## src/rtl/imm_builder_if.sv

```systemverilog
// rtl/imm_builder_if.sv - beat input and word output handshake bundle for imm_builder
interface imm_builder_if #(
    parameter int IN_WIDTH   = 4,
    parameter int DATA_WIDTH = 8
) ();
    localparam int NBW = $clog2(DATA_WIDTH + 1);

    logic                  in_valid;
    logic                  in_ready;
    logic [IN_WIDTH-1:0]   in_data;
    logic                  in_last;
    logic                  in_sign;
    logic                  out_valid;
    logic                  out_ready;
    logic [DATA_WIDTH-1:0] out_data;
    logic [NBW-1:0]        out_nbits;
    logic                  out_ovf;

    // Producer of beats and consumer of words
    modport master (
        output in_valid, in_data, in_last, in_sign, out_ready,
        input  in_ready, out_valid, out_data, out_nbits, out_ovf
    );

    // The immediate builder itself
    modport slave (
        input  in_valid, in_data, in_last, in_sign, out_ready,
        output in_ready, out_valid, out_data, out_nbits, out_ovf
    );
endinterface

```

## src/rtl/imm_builder.sv

```systemverilog
// rtl/imm_builder.sv - assembles MSB-first chunks into a sign/zero-extended immediate
module imm_builder #(
    parameter int IN_WIDTH   = 4,
    parameter int DATA_WIDTH = 8
) (
    input  logic         clk,
    input  logic         rst_n,
    imm_builder_if.slave bus
);
    localparam int MAX_BEATS_RAW = DATA_WIDTH / IN_WIDTH;
    localparam int MAX_BEATS     = (MAX_BEATS_RAW < 1) ? 1 : MAX_BEATS_RAW;
    localparam int CW            = $clog2(MAX_BEATS + 1);
    localparam int NBW           = $clog2(DATA_WIDTH + 1);
    localparam logic [CW-1:0] MAX_CNT = CW'(MAX_BEATS);

    typedef enum logic [1:0] {
        IDLE  = 2'd0,
        ACCUM = 2'd1,
        HOLD  = 2'd2
    } state_t;

    state_t                state_q, state_d;
    logic [DATA_WIDTH-1:0] acc_q, acc_d;
    logic [CW-1:0]         count_q, count_d;
    logic                  ovf_q, ovf_d;
    logic [DATA_WIDTH-1:0] out_data_q, out_data_d;
    logic [NBW-1:0]        out_nbits_q, out_nbits_d;
    logic                  out_ovf_q, out_ovf_d;

    logic                  accept;
    logic                  stored;
    logic [DATA_WIDTH-1:0] acc_eff;
    logic [CW-1:0]         cnt_eff;
    logic                  ovf_eff;
    logic [NBW-1:0]        nbits_eff;
    logic [DATA_WIDTH-1:0] mask;
    logic                  sign_bit;
    logic [DATA_WIDTH-1:0] ext_word;

    assign bus.in_ready  = (state_q != HOLD);
    assign bus.out_valid = (state_q == HOLD);
    assign bus.out_data  = out_data_q;
    assign bus.out_nbits = out_nbits_q;
    assign bus.out_ovf   = out_ovf_q;

    assign accept = bus.in_valid && bus.in_ready;

    // Effective accumulator/count after the current beat; beats beyond capacity are dropped and flagged
    always_comb begin
        stored    = (count_q < MAX_CNT);
        acc_eff   = acc_q;
        cnt_eff   = count_q;
        ovf_eff   = ovf_q;
        if (stored) begin
            acc_eff = (acc_q << IN_WIDTH) | DATA_WIDTH'(bus.in_data);
            cnt_eff = count_q + CW'(1);
        end else begin
            ovf_eff = 1'b1;
        end
        nbits_eff = NBW'(int'(cnt_eff) * IN_WIDTH);
    end

    // Right-aligned extension: bits above nbits become zero or copies of bit nbits-1
    always_comb begin
        mask     = '0;
        sign_bit = 1'b0;
        for (int i = 0; i < DATA_WIDTH; i++) begin
            mask[i] = (i < int'(nbits_eff));
            if (i == int'(nbits_eff) - 1) begin
                sign_bit = acc_eff[i];
            end
        end
        if (bus.in_sign && sign_bit) begin
            ext_word = (acc_eff & mask) | ~mask;
        end else begin
            ext_word = acc_eff & mask;
        end
    end

    // Next-state and datapath updates for the IDLE/ACCUM/HOLD sequencer
    always_comb begin
        state_d     = state_q;
        acc_d       = acc_q;
        count_d     = count_q;
        ovf_d       = ovf_q;
        out_data_d  = out_data_q;
        out_nbits_d = out_nbits_q;
        out_ovf_d   = out_ovf_q;
        case (state_q)
            IDLE, ACCUM: begin
                if (accept) begin
                    acc_d   = acc_eff;
                    count_d = cnt_eff;
                    ovf_d   = ovf_eff;
                    if (bus.in_last) begin
                        state_d     = HOLD;
                        out_data_d  = ext_word;
                        out_nbits_d = nbits_eff;
                        out_ovf_d   = ovf_eff;
                    end else begin
                        state_d = ACCUM;
                    end
                end
            end
            HOLD: begin
                if (bus.out_ready) begin
                    state_d = IDLE;
                    acc_d   = '0;
                    count_d = '0;
                    ovf_d   = 1'b0;
                end
            end
            default: begin
                state_d = IDLE;
            end
        endcase
    end

    // State and registered outputs; reset discards any partial or pending word
    always_ff @(posedge clk) begin
        if (!rst_n) begin
            state_q     <= IDLE;
            acc_q       <= '0;
            count_q     <= '0;
            ovf_q       <= 1'b0;
            out_data_q  <= '0;
            out_nbits_q <= '0;
            out_ovf_q   <= 1'b0;
        end else begin
            state_q     <= state_d;
            acc_q       <= acc_d;
            count_q     <= count_d;
            ovf_q       <= ovf_d;
            out_data_q  <= out_data_d;
            out_nbits_q <= out_nbits_d;
            out_ovf_q   <= out_ovf_d;
        end
    end
endmodule

```

## src/flat_wrapper.sv

```systemverilog
// flat-port wrapper written by rule: the top's interface ports become plain ports
module imm_builder_flat 
#(
    parameter int IN_WIDTH   = 4,
    parameter int DATA_WIDTH = 8
)
  (clk, rst_n, bus_in_valid, bus_in_data, bus_in_last, bus_in_sign, bus_out_ready, bus_in_ready, bus_out_valid, bus_out_data, bus_out_nbits, bus_out_ovf);
  imm_builder_if #(.IN_WIDTH(IN_WIDTH), .DATA_WIDTH(DATA_WIDTH)) bus_i ();
  input  logic clk;
  input  logic rst_n;
  input wire logic [$bits(bus_i.in_valid)-1:0] bus_in_valid;
  input wire logic [$bits(bus_i.in_data)-1:0] bus_in_data;
  input wire logic [$bits(bus_i.in_last)-1:0] bus_in_last;
  input wire logic [$bits(bus_i.in_sign)-1:0] bus_in_sign;
  input wire logic [$bits(bus_i.out_ready)-1:0] bus_out_ready;
  output wire logic [$bits(bus_i.in_ready)-1:0] bus_in_ready;
  output wire logic [$bits(bus_i.out_valid)-1:0] bus_out_valid;
  output wire logic [$bits(bus_i.out_data)-1:0] bus_out_data;
  output wire logic [$bits(bus_i.out_nbits)-1:0] bus_out_nbits;
  output wire logic [$bits(bus_i.out_ovf)-1:0] bus_out_ovf;
  assign bus_i.in_valid = bus_in_valid;
  assign bus_i.in_data = bus_in_data;
  assign bus_i.in_last = bus_in_last;
  assign bus_i.in_sign = bus_in_sign;
  assign bus_i.out_ready = bus_out_ready;
  assign bus_in_ready = bus_i.in_ready;
  assign bus_out_valid = bus_i.out_valid;
  assign bus_out_data = bus_i.out_data;
  assign bus_out_nbits = bus_i.out_nbits;
  assign bus_out_ovf = bus_i.out_ovf;
  imm_builder #(.IN_WIDTH(IN_WIDTH), .DATA_WIDTH(DATA_WIDTH)) u_core (.clk(clk), .rst_n(rst_n), .bus(bus_i));
endmodule
```

## config.mk

```make
export PLATFORM = ihp-sg13g2
export DESIGN_NAME = imm_builder_flat
export DESIGN_NICKNAME = d
export VERILOG_FILES = /design/src/rtl/imm_builder_if.sv /design/src/rtl/imm_builder.sv /design/src/flat_wrapper.sv
export SDC_FILE = /design/constraint.sdc
export NUM_CORES = 1
export LEC_CHECK = 0
export BUFFER_PORTS_ARGS = -buffer_cell sg13g2_buf_1
export CORE_MARGIN = 20
export CORE_UTILIZATION = 55
export DETAILED_ROUTE_END_ITERATION = 6
export PLACE_DENSITY = 0.92
export SLEW_MARGIN = 0
export SYNTH_ARGS = -nofsm -noshare
export SYNTH_HDL_FRONTEND = slang
export SYNTH_SLANG_ARGS = --single-unit
```

## constraint.sdc

```tcl
create_clock -name clk -period 1.8 [get_ports clk]
set_clock_uncertainty 0.15 [all_clocks]
set_input_delay 0.54 -clock clk [delete_from_list [all_inputs] [get_ports clk]]
set_output_delay 0.54 -clock clk [all_outputs]
set_load 0.01 [all_outputs]
```

## After elaboration in Yosys (flattened, before gate mapping)

Index checks and enable logic that the tools add are counted.

| cells by class | value |
|---|---|
| $add $sub $neg | 2 |
| order comparisons | 9 |
| equality and inequality tests | 12 |
| mux-type cells | 24 |
| bitwise operators | 4 |
| reduce and logical (&&, ||, !) cells | 9 |

Operator list:

| cell | number |
|---|---|
| equality test 4 x 32 -> 1 bit, first input constant | 4 |
| equality test 3 x 32 -> 1 bit, first input constant | 2 |
| equality test 2 x 32 -> 1 bit, first input constant | 1 |
| zero test 32 bit | 1 |
| 2-to-1 mux 8 bit | 4 |
| less-than comparator 3 x 4 -> 1 bit, first input constant | 4 |
| one-hot mux 8 bit (2 select lines) | 1 |
| 2-to-1 mux 1 bit | 11 |
| 2-to-1 mux 2 bit | 5 |
| bitwise AND 8 bit | 1 |
| less-than comparator 1 x 4 -> 1 bit, first input constant | 2 |
| less-than comparator 2 x 4 -> 1 bit, first input constant | 2 |
| inverter 8 bit | 1 |
| OR 8 x 4 -> 8 bit | 1 |
| OR 8 bit | 1 |
| one-hot mux 2 bit (2 select lines) | 2 |
| AND reduction 3 bit | 2 |
| subtractor 4 x 1 -> 5 bit, second input constant | 1 |
| inequality test 2 bit, second input constant | 2 |
| adder 2 x 1 -> 2 bit, second input constant | 1 |
| equality test 2 x 1 -> 1 bit, second input constant | 1 |
| equality test 2 bit, second input constant | 1 |
| logical AND 1 bit | 2 |
| zero test 2 bit | 1 |
| 6 further kinds | 6 |

| storage, ports and cells | value |
|---|---|
| bits in registers | 24 |
| input port bits | 10 |
| output and inout port bits | 15 |
| logic and storage cells | 67 |

## Longest topological paths before layout

Gate-level depths: netlist of run 1.

| depth | value |
|---|---|
| depth in word-level cells | 14 |
| depth in mapped cells | 5 |
| depth with buffers taken out | 4 |

## Worst setup path after synthesis of run 1

No wires, ideal clock.

| timing | value |
|---|---|
| kind | input to register |
| start point | input bus_in_last |
| end point | register u_core.out_nbits_q[2] (netlist: u_core.bus.out_nbits[2]) |
| library setup time | 0.120 ns |
| arrival time | 0.962 ns |
| data required time | 1.530 ns |
| path slack | 0.568 ns |
| stages | 4 |
| path buffers | 1 |
| cell sequence | nand3b_1 > buf_4 > or3_1 > a21oi_2 |

| between the ends | value |
|---|---|
| cells in the longest elaborated chain, start to end | 1 |

Ends and longest elaborated chain:

| what | RTL line | source |
|---|---|---|
| start: declaration | flat_wrapper.sv:13 | `input wire logic [$bits(bus_i.in_last)-1:0] bus_in_last;` |
| AND reduction 3 bit (no source line) | - |  |
| end signal: assignment | imm_builder.sv:135 | `out_nbits_q <= out_nbits_d;` |
| end: declaration | imm_builder.sv:27 | `logic [NBW-1:0] out_nbits_q, out_nbits_d;` |

No other way between the ends.
A chain may end at the register's enable or synchronous reset.

## Worst setup path in the final report of run 1

| timing | value |
|---|---|
| start point | register u_core.state_q[1] |
| end point | output bus_in_ready |

| between the ends | value |
|---|---|
| cells in the longest elaborated chain, start to end | 1 |

Ends and longest elaborated chain:

| what | RTL line | source |
|---|---|---|
| start: declaration | imm_builder.sv:22 | `state_t state_q, state_d;` |
| start signal: assignment | imm_builder.sv:130 | `state_q <= state_d;` |
| inequality test 2 bit | imm_builder.sv:40 | `assign bus.in_ready = (state_q != HOLD);` |
| end: declaration | flat_wrapper.sv:16 | `output wire logic [$bits(bus_i.in_ready)-1:0] bus_in_ready;` |

No other way between the ends.

==> flow_summary.toml, run 1 <==
[worst_setup_path]
max_stage_delay_ns = 0.26
r2r_cells = 4
crit_required_ns = 1.11
rrSetupSlack_ns = 0.53
crit_fanout = 6
startpoint = "u_core.state_q[1]$_SDFFE_PN0P_"
startpoint_type = "flip-flop"
arrival_ns = 0.77
path_cells = "nor2b_1, inv_1, buf_1"
slowest_stage = "dfrbpq_1"
reg2reg_to = "u_core.acc_q[2]$_SDFFE_PN0P_"
endpoint_kind = "output pin"
r2r-start = "u_core.count_q[1]$_SDFFE_PN0P_"
crit_type = "reg -> out"

[placement]
routabilityCongestion = 0.541
dp_hpwl_microns = 2990
io_buffers = 22
dp_slack_ns = 0.205

[cts]
cts.clk_slew.worst_paths_ns = 0.07
htree_num_levels = 2
clockBufferDepth = 2
root_buffer = "buf_2"
cts_tree = "done"
post_cts_resized = 0
clock-sinks = 24
cts_hold_buf = 0
numCtsBuffers = 5
postCtsSetupRepairBufs = 0
clock_latency_ns = 0.20

[finish]
final_net_count = 193
fillers = 215
drive_gt1_frac = 0.0552
finalCoreUtilization = 0.660
diodes = 0
syn2layout_area_growth_pct = 13.0

[floorplan]
initial_core_util = 0.584
coreArea_sq_mm = 0.00386
die_area_sq_mm = 0.0108
pin_count = 25
tap_cells = 0
die_h_microns = 104
die-width_microns = 104
core.rowCount = 16

[job]
maxCapViolCount = 0

[logic_synthesis]
synth.top_cells.by_count = "dfrbpq_1 (24), nor2b_1 (13), o21ai_1 (11), nand2_1 (10), nor2_1 (8)"
synth_most_common_cell = "dfrbpq_1"
synth_warnings = 1
synth.avg_cell_area_sq_um = 17.2
synth_top_area_cell = "dfrbpq_1"
yosysUniqueCellTypes = 25
ys_ff_latch = 24
synth_area_leaders = "dfrbpq_1 (52%), nor2b_1 (5.2%), o21ai_1 (4.4%)"
syn_inst = 131
yosysSeqAreaShare = 0.522
synth_top_area_share = 0.522
syn_area_sq_mm = 0.00225
ys.flop_type = "dfrbpq_1"

[timing]
fin_ws_ns = 0.344
relSlewSlack = 0.835
finalCritPeriodShare = 0.809
hold_viol = 0
fmax_ghz = 0.687
fin_crit_ns = 1.46
slew_viol_final = 0
tightest_slew_ns = 0.415
setup_violations = 0
rsz0062_at_grt = "false"
drv_fanout = 0
whs_ns = 0.156
tns_ns = 0

[pwr]
vdd.ir_drop.worst_uv = 2710
p_int_mw = 0.857
finalPower_mw = 1.04
sequentialPowerShare = 0.742
power_density_mw_per_mm2 = 408
p_clk_frac = 0.155
switchingPower_mw = 0.182
combPwrFrac = 0.104
power_leakage_nw = 87.4
switching_share = 0.175

[run_status]
status = "finished clean"

[drt]
wl_metal2_microns = 1900
final_antenna_net_count = 0
via_count = 987
viasPerCell = 5.45
drcViolationCount = 0
wl_metal4_microns = 74
wl_metal3_microns = 1570
first_iter_violations = 77
drt_first_pass_iters = 4
drt_wl_total_microns = 3550
route.detailed.wl_per_inst_microns = 19.6

[hold_path]
hp-class = "reg -> reg"
min_from = "u_core.acc_q[5]$_SDFFE_PN0P_"
min_path_cells = 2
hold_end = "u_core.acc_q[5]$_SDFFE_PN0P_"

[grt]
grt_max_degree = 9
grt.overflow.total = 0
grt_usage = 0.0505
antenna_found_initial = 0
first_global_vias = 1014
grt_first_pass_wirelength_microns = 6000
-- through the flow --
step                      std cells  instance area [sq um]
after global routing            181                   2550
after floorplan                 155                   2430
after detailed placement        176                   2500
final                           181                   2550
after CTS                       181                   2550
after global placement          176                   2500
-- power by group through the flow --
stage | sequential, mW | combinational (mW) | clock, mW
finish | 0.771 | 0.108 | 0.161
global route | 0.773 | 0.121 | 0.180
CTS | 0.771 | 0.108 | 0.163
detailed placement | 0.785 | 0.107 | 0
global placement | 0.783 | 0.104 | 0
floorplan | 0.783 | 0.0870 | 0
-- routing by layer --
layer | share of wire | GRT usage
Metal2 | 0.54 | 0.138
Metal3 | 0.44 | 0.0733
Metal4 | 0.021 | 0
Metal5 | 0 | 0
-- worst max-delay path, delay by kind of cell, from the launching register on --
| kind | cells | cell delay (ns) |
|---|---|---|
| flops | 1 | 0.26 |
| buf+inv | 2 | 0.16 |
| simple gates | 1 | 0.15 |
-- sequential cells by signal, indices dropped and copies added, names as in the netlist --
name and cells:
u_core.ovf_q 1, u_core.bus.out_ovf 1, u_core.acc_q 8, u_core.count_q 2, u_core.bus.out_data 8, u_core.state_q 2
u_core.bus.out_nbits 2
-- cells in the final DEF (no fill, tap or decap) --
master    synthesis  layout
o21ai_1          11      11
buf_2             1       6
nand3b_1          5       5
or3_1             1       1
nand2_1          10      10
buf_1             2      30
nor2_1            8       8
nor2b_1          13      13
nor2b_2           2       2
and2_1            4       4
a22oi_1           3       3
a221oi_1          4       4
a21oi_1           5       5
tiehi             1      24
inv_1             6       6
mux2_1            4       4
dfrbpq_1         24      24
tielo             1       2
nor3_1            6       6
nand3_1           7       7
nand2b_1          1       1
a21oi_2           2       2
or2_1             3       3
-- how the worst max path moves through the flow --
stage | endpoint | slack, ns | cells past startpoint
floorplan | u_core.bus.out_nbits[2]$_SDFFE_PN0P_ | 0.57 | 4
global placement | u_core.bus.out_data[0]$_SDFFE_PN0P_ | 0.28 | 5
CTS | bus_in_ready | 0.33 | 3
global route | bus_in_ready | 0.29 | 3
finish | bus_in_ready | 0.34 | 3
detailed placement | u_core.bus.out_data[1]$_SDFFE_PN0P_ | 0.21 | 5
-- cells by family (layout without fill, tap and decap cells) --
family	Yosys count	in the layout	share of synthesized area
multiplexers	4	4	0.0322
AO/OA/AOI/OAI	25	25	0.118
other	2	26	0.00644
buffers and inverters	16	42	0.0821
AND/OR/NAND/NOR	60	60	0.240
flip-flops	24	24	0.522
-- final cells by class --
type | instances | area [sq um] | area share
tie cells | 26 | 189 | 0.0741
clock buffers | 5 | 45.4 | 0.0178
flip-flops and latches | 24 | 1180 | 0.462
inverters | 6 | 32.7 | 0.0128
repair buffers | 31 | 227 | 0.0890
multi-input cells | 89 | 878 | 0.345
Power figures use the tool's default switching activity.
==> run 2: changes to the inputs <==
==> constraint.sdc (replaced) <==
create_clock -name clk -period 1.35 [get_ports clk]
set_clock_uncertainty 0.15 [all_clocks]
set_input_delay 0.405 -clock clk [delete_from_list [all_inputs] [get_ports clk]]
set_output_delay 0.405 -clock clk [all_outputs]
set_load 0.01 [all_outputs]
==> run 2 against run 1 <==
Compared with the run above: combinational power up 40%; register-to-register slack worse by 0.26 ns; clock power up 31%; flip-flop and latch count unchanged; global-route usage up 0.26 points.
==> flow_summary.toml, run 2 (same netlist as run 1, synthesis figures left out) <==
[run_status]
status = "finished clean"

[timing]
hold_viol = 0
fmax_ghz = 0.787
rsz0062_at_grt = "false"
finalCritPeriodShare = 0.941
whs_ns = 0.158
fin_crit_ns = 1.27
drv_fanout = 0
relSlewSlack = 0.934
setup_violations = 0
tns_ns = 0
fin_ws_ns = 0.0794
tightest_slew_ns = 0.166
slew_viol_final = 0

[floorplan]
initial_core_util = 0.584
die_h_microns = 104
coreArea_sq_mm = 0.00386
pin_count = 25
die_area_sq_mm = 0.0108
tap_cells = 0
core.rowCount = 16
die-width_microns = 104

[cts]
clock-sinks = 24
clock_latency_ns = 0.20
cts_tree = "done"
root_buffer = "buf_2"
htree_num_levels = 2
clockBufferDepth = 2
post_cts_resized = 0
cts.clk_slew.worst_paths_ns = 0.07
numCtsBuffers = 5
cts_hold_buf = 0
postCtsSetupRepairBufs = 0

[worst_setup_path]
slowest_stage = "dfrbpq_2"
max_stage_delay_ns = 0.23
arrival_ns = 0.72
endpoint_kind = "output pin"
crit_required_ns = 0.80
crit_type = "reg -> out"
startpoint_type = "flip-flop"
path_cells = "nor2b_1, inv_1, buf_1"
crit_fanout = 6

[finish]
syn2layout_area_growth_pct = 15.5
diodes = 0
multiInputGateArea_sq_um = 878
final_net_count = 198
stdcell_area_sq_mm = 0.00260
drive_gt1_frac = 0.0753
finalCoreUtilization = 0.674
fillers = 192
final_cell_mix = "buf_1 (32), tiehi (24), dfrbpq_1 (23), nor2b_1 (13), o21ai_1 (11)"
mostFrequentLayoutCell = "buf_1"
seq_area_sq_mm = 0.00118

[pwr]
combPwrFrac = 0.108
switchingPower_mw = 0.242
sequentialPowerShare = 0.740
switching_share = 0.174
p_int_mw = 1.15
power_density_mw_per_mm2 = 535
power_leakage_nw = 88.8
p_clk_frac = 0.151
vdd.ir_drop.worst_uv = 4660

[drt]
final_antenna_net_count = 0
first_iter_violations = 60
drcViolationCount = 0
viasPerCell = 5.52
via_count = 1026
drt_first_pass_iters = 4
route.detailed.wl_per_inst_microns = 20.3
drt_wl_total_microns = 3770
wl_metal2_microns = 1970
wl_metal4_microns = 184
wl_metal3_microns = 1610

[placement]
dp_slack_ns = 0.0150
dp_hpwl_microns = 3180
placed_cell_area_sq_mm = 0.00255
io_buffers = 22
routabilityCongestion = 0.541

[grt]
grt.overflow.total = 0
first_global_vias = 1043
antenna_found_initial = 0
grt_usage = 0.0531
grt_max_degree = 9
busiest_layer = "Metal2"
grt_first_pass_wirelength_microns = 6180
grt_use_metal2 = 0.145
grt_use_metal3 = 0.0767
grt.metal4_usage = 0

[job]
maxCapViolCount = 0

[hold_path]
hp-class = "reg -> reg"
-- run 2: cell count changes in the layout (fill, tap and decap cells not counted) --
cell      before  now
buf_1         30   32
buf_4          0    2
buf_2          6    7
dfrbpq_1      24   23
dfrbpq_2       0    1
-- run 2: path summary, 6_finish.rpt --
path | slack (ns) | end | startpoint | depth (start not counted)
worst max-delay path | 0.08 | bus_in_ready | u_core.state_q[1]$_SDFFE_PN0P_ | 3
worst min-delay path | 0.16 | u_core.bus.out_nbits[3]$_SDFFE_PN0P_ | u_core.bus.out_nbits[3]$_SDFFE_PN0P_ | 2
worst max register to register | 0.27 | u_core.bus.out_ovf$_SDFFE_PN0P_ | u_core.state_q[1]$_SDFFE_PN0P_ | 5
worst min register to register | 0.16 | u_core.bus.out_nbits[3]$_SDFFE_PN0P_ | u_core.bus.out_nbits[3]$_SDFFE_PN0P_ | 2
-- run 2: routing by layer --
metal | part of all wire | up-vias
Metal1 | - | 547
Metal4 | 0.049 | 0
Metal5 | 0 | -
Metal2 | 0.52 | 439
Metal3 | 0.43 | 40
-- run 2: critical path: cells and delay by family (launching register included) --
kind	cells	cell delay [ns]
flops	1	0.23
simple gates	1	0.13
buf+inv	2	0.16
-- run 2: layout make-up --
class | instances | area share
clock buffer | 5 | 0.0174
timing repair buffer | 36 | 0.107
inverter | 6 | 0.0126
multi-input combinational | 89 | 0.338
sequential | 24 | 0.453
tie | 26 | 0.0725
-- run 2: stage by stage --
stage	std cells	power, mW
after floorplan	155	1.16
after global placement	181	1.19
after detailed placement	181	1.20
after CTS	186	1.40
after global routing	186	1.44
final	186	1.39
-- run 2: power by group through the flow --
stage | Sequential [mW] | Clock [mW] | Combinational (mW)
2_1_floorplan | 1.04 | 0 | 0.116
3_3_place_gp | 1.04 | 0 | 0.143
3_5_place_dp | 1.05 | 0 | 0.150
4_1_cts | 1.03 | 0.217 | 0.150
5_1_grt | 1.03 | 0.241 | 0.170
6_report | 1.03 | 0.211 | 0.151
==> run 3: changes to the inputs <==
--- a/config.mk
+++ b/config.mk
@@ -10,6 +10,7 @@
 export CORE_UTILIZATION = 55
 export DETAILED_ROUTE_END_ITERATION = 6
 export PLACE_DENSITY = 0.92
+export REMOVE_ABC_BUFFERS = 1
 export SLEW_MARGIN = 0
 export SYNTH_ARGS = -nofsm -noshare
 export SYNTH_HDL_FRONTEND = slang
==> run 3 against run 2 <==
Compared with the run above: register-to-register slack barely moved; highest routed layer unchanged; maximum frequency fell by 0.88%; cell count did not move; largest power group unchanged.
==> flow_summary.toml, run 3 (same netlist as run 1, synthesis figures left out) <==
[cts]
cts_hold_buf = 0
cts.clk_slew.worst_paths_ns = 0.07
htree_num_levels = 2
numCtsBuffers = 5
root_buffer = "buf_2"
clock-sinks = 24
clockBufferDepth = 2
cts_tree = "done"
clock_latency_ns = 0.19

[finish]
fillers = 197
finalCoreUtilization = 0.673
mostFrequentLayoutCell = "buf_1"
final_net_count = 198
stdcell_area_sq_mm = 0.00260
drive_gt1_frac = 0.0699
syn2layout_area_growth_pct = 15.4
final_cell_mix = "buf_1 (33), tiehi (24), dfrbpq_1 (23), nor2b_1 (13), o21ai_1 (11)"
diodes = 0

[drt]
drt_wl_total_microns = 3740
route.detailed.wl_per_inst_microns = 20.1
via_count = 1020
first_iter_violations = 47
viasPerCell = 5.48
drcViolationCount = 0
wl_metal3_microns = 1410
drt_first_pass_iters = 4
wl_metal4_microns = 158
final_antenna_net_count = 0
wl_metal2_microns = 2170

[pwr]
power_leakage_nw = 89.6
finalPower_mw = 1.39
power_density_mw_per_mm2 = 535
vdd.ir_drop.worst_uv = 3870

[timing]
fmax_ghz = 0.780
relSlewSlack = 0.933
whs_ns = 0.156
fin_crit_ns = 1.28
rsz0062_at_grt = "false"
finalCritPeriodShare = 0.950
hold_viol = 0
tightest_slew_ns = 0.169
setup_violations = 0
tns_ns = 0
drv_fanout = 0
slew_viol_final = 0

[worst_setup_path]
crit_end = "bus_in_ready"
startpoint_type = "flip-flop"
endpoint_kind = "output pin"
r2r_cells = 5
rrSetupSlack_ns = 0.28
arrival_ns = 0.73
startpoint = "u_core.state_q[1]$_SDFFE_PN0P_"
crit_required_ns = 0.80
crit_type = "reg -> out"
reg2reg_to = "u_core.bus.out_data[3]$_SDFFE_PN0P_"
r2r-start = "u_core.state_q[1]$_SDFFE_PN0P_"
crit_fanout = 6

[placement]
placed_cell_area_sq_mm = 0.00255
routabilityCongestion = 0.482
dp_hpwl_microns = 3080
io_buffers = 22

[grt]
grt_first_pass_wirelength_microns = 6180
grt.overflow.total = 0
grt_max_degree = 9
first_global_vias = 1022
antenna_found_initial = 0
grt_usage = 0.0520

[floorplan]
die_area_sq_mm = 0.0108
tap_cells = 0
initial_core_util = 0.584
die_h_microns = 104
core.rowCount = 16
coreArea_sq_mm = 0.00386
pin_count = 25
die-width_microns = 104

[run_status]
status = "finished clean"

[job]
maxCapViolCount = 0

[hold_path]
hp-class = "reg -> reg"
min_path_cells = 2
## run 3: per-stage QoR
step	setup WS (ns)	instances
after CTS	0.00438	186
after floorplan	-0.0309	145
after global routing	0.00372	186
final	0.0682	186
after global placement	0.0779	181
after detailed placement	0.00383	181
## run 3: critical path, cell delays in order, from the launching register on
cell and delay (ns):
dfrbpq_2 0.23, nor2b_1 0.14, inv_1 0.07, buf_1 0.10
## run 3: report_power, final
group	switching [mW]	internal, mW
Sequential	0.0203	1.01
Combinational	0.0859	0.0652
Clock	0.136	0.0742
## run 3: cell type report
| type | count | area [sq um] | area share |
|---|---|---|---|
| Sequential cell | 24 | 1180 | 0.453 |
| Multi-Input combinational cell | 89 | 878 | 0.338 |
| Timing Repair Buffer | 36 | 278 | 0.107 |
| Tie cell | 26 | 189 | 0.0726 |
| Clock buffer | 5 | 45.4 | 0.0174 |
| Inverter | 6 | 32.7 | 0.0126 |
## run 3: metal layers
metal   part of all wire  vias to the layer above  global-route usage
Metal1                 -                      547                   -
Metal2              0.58                      445               0.152
Metal3              0.38                       28              0.0679
Metal4             0.042                        0                   0
Metal5                 0                        -                   0
## run 3: worst min-delay path by stage
| stage | from | endpoint |
|---|---|---|
| after floorplan | u_core.acc_q[4]$_SDFFE_PN0P_ | u_core.acc_q[4]$_SDFFE_PN0P_ |
| after global placement | u_core.bus.out_nbits[3]$_SDFFE_PN0P_ | u_core.bus.out_nbits[3]$_SDFFE_PN0P_ |
| after detailed placement | u_core.bus.out_nbits[3]$_SDFFE_PN0P_ | u_core.bus.out_nbits[3]$_SDFFE_PN0P_ |
| after CTS | u_core.bus.out_nbits[3]$_SDFFE_PN0P_ | u_core.bus.out_nbits[3]$_SDFFE_PN0P_ |
| after global routing | u_core.acc_q[5]$_SDFFE_PN0P_ | u_core.acc_q[5]$_SDFFE_PN0P_ |
| final | u_core.bus.out_nbits[3]$_SDFFE_PN0P_ | u_core.bus.out_nbits[3]$_SDFFE_PN0P_ |
## run 3: what timing repair did
item / 4_1_cts / 5_1_grt
endpoints found under the setup margin: 0 / 1
setup buffers: 0 / 0
gates resized for setup: 0 / 1
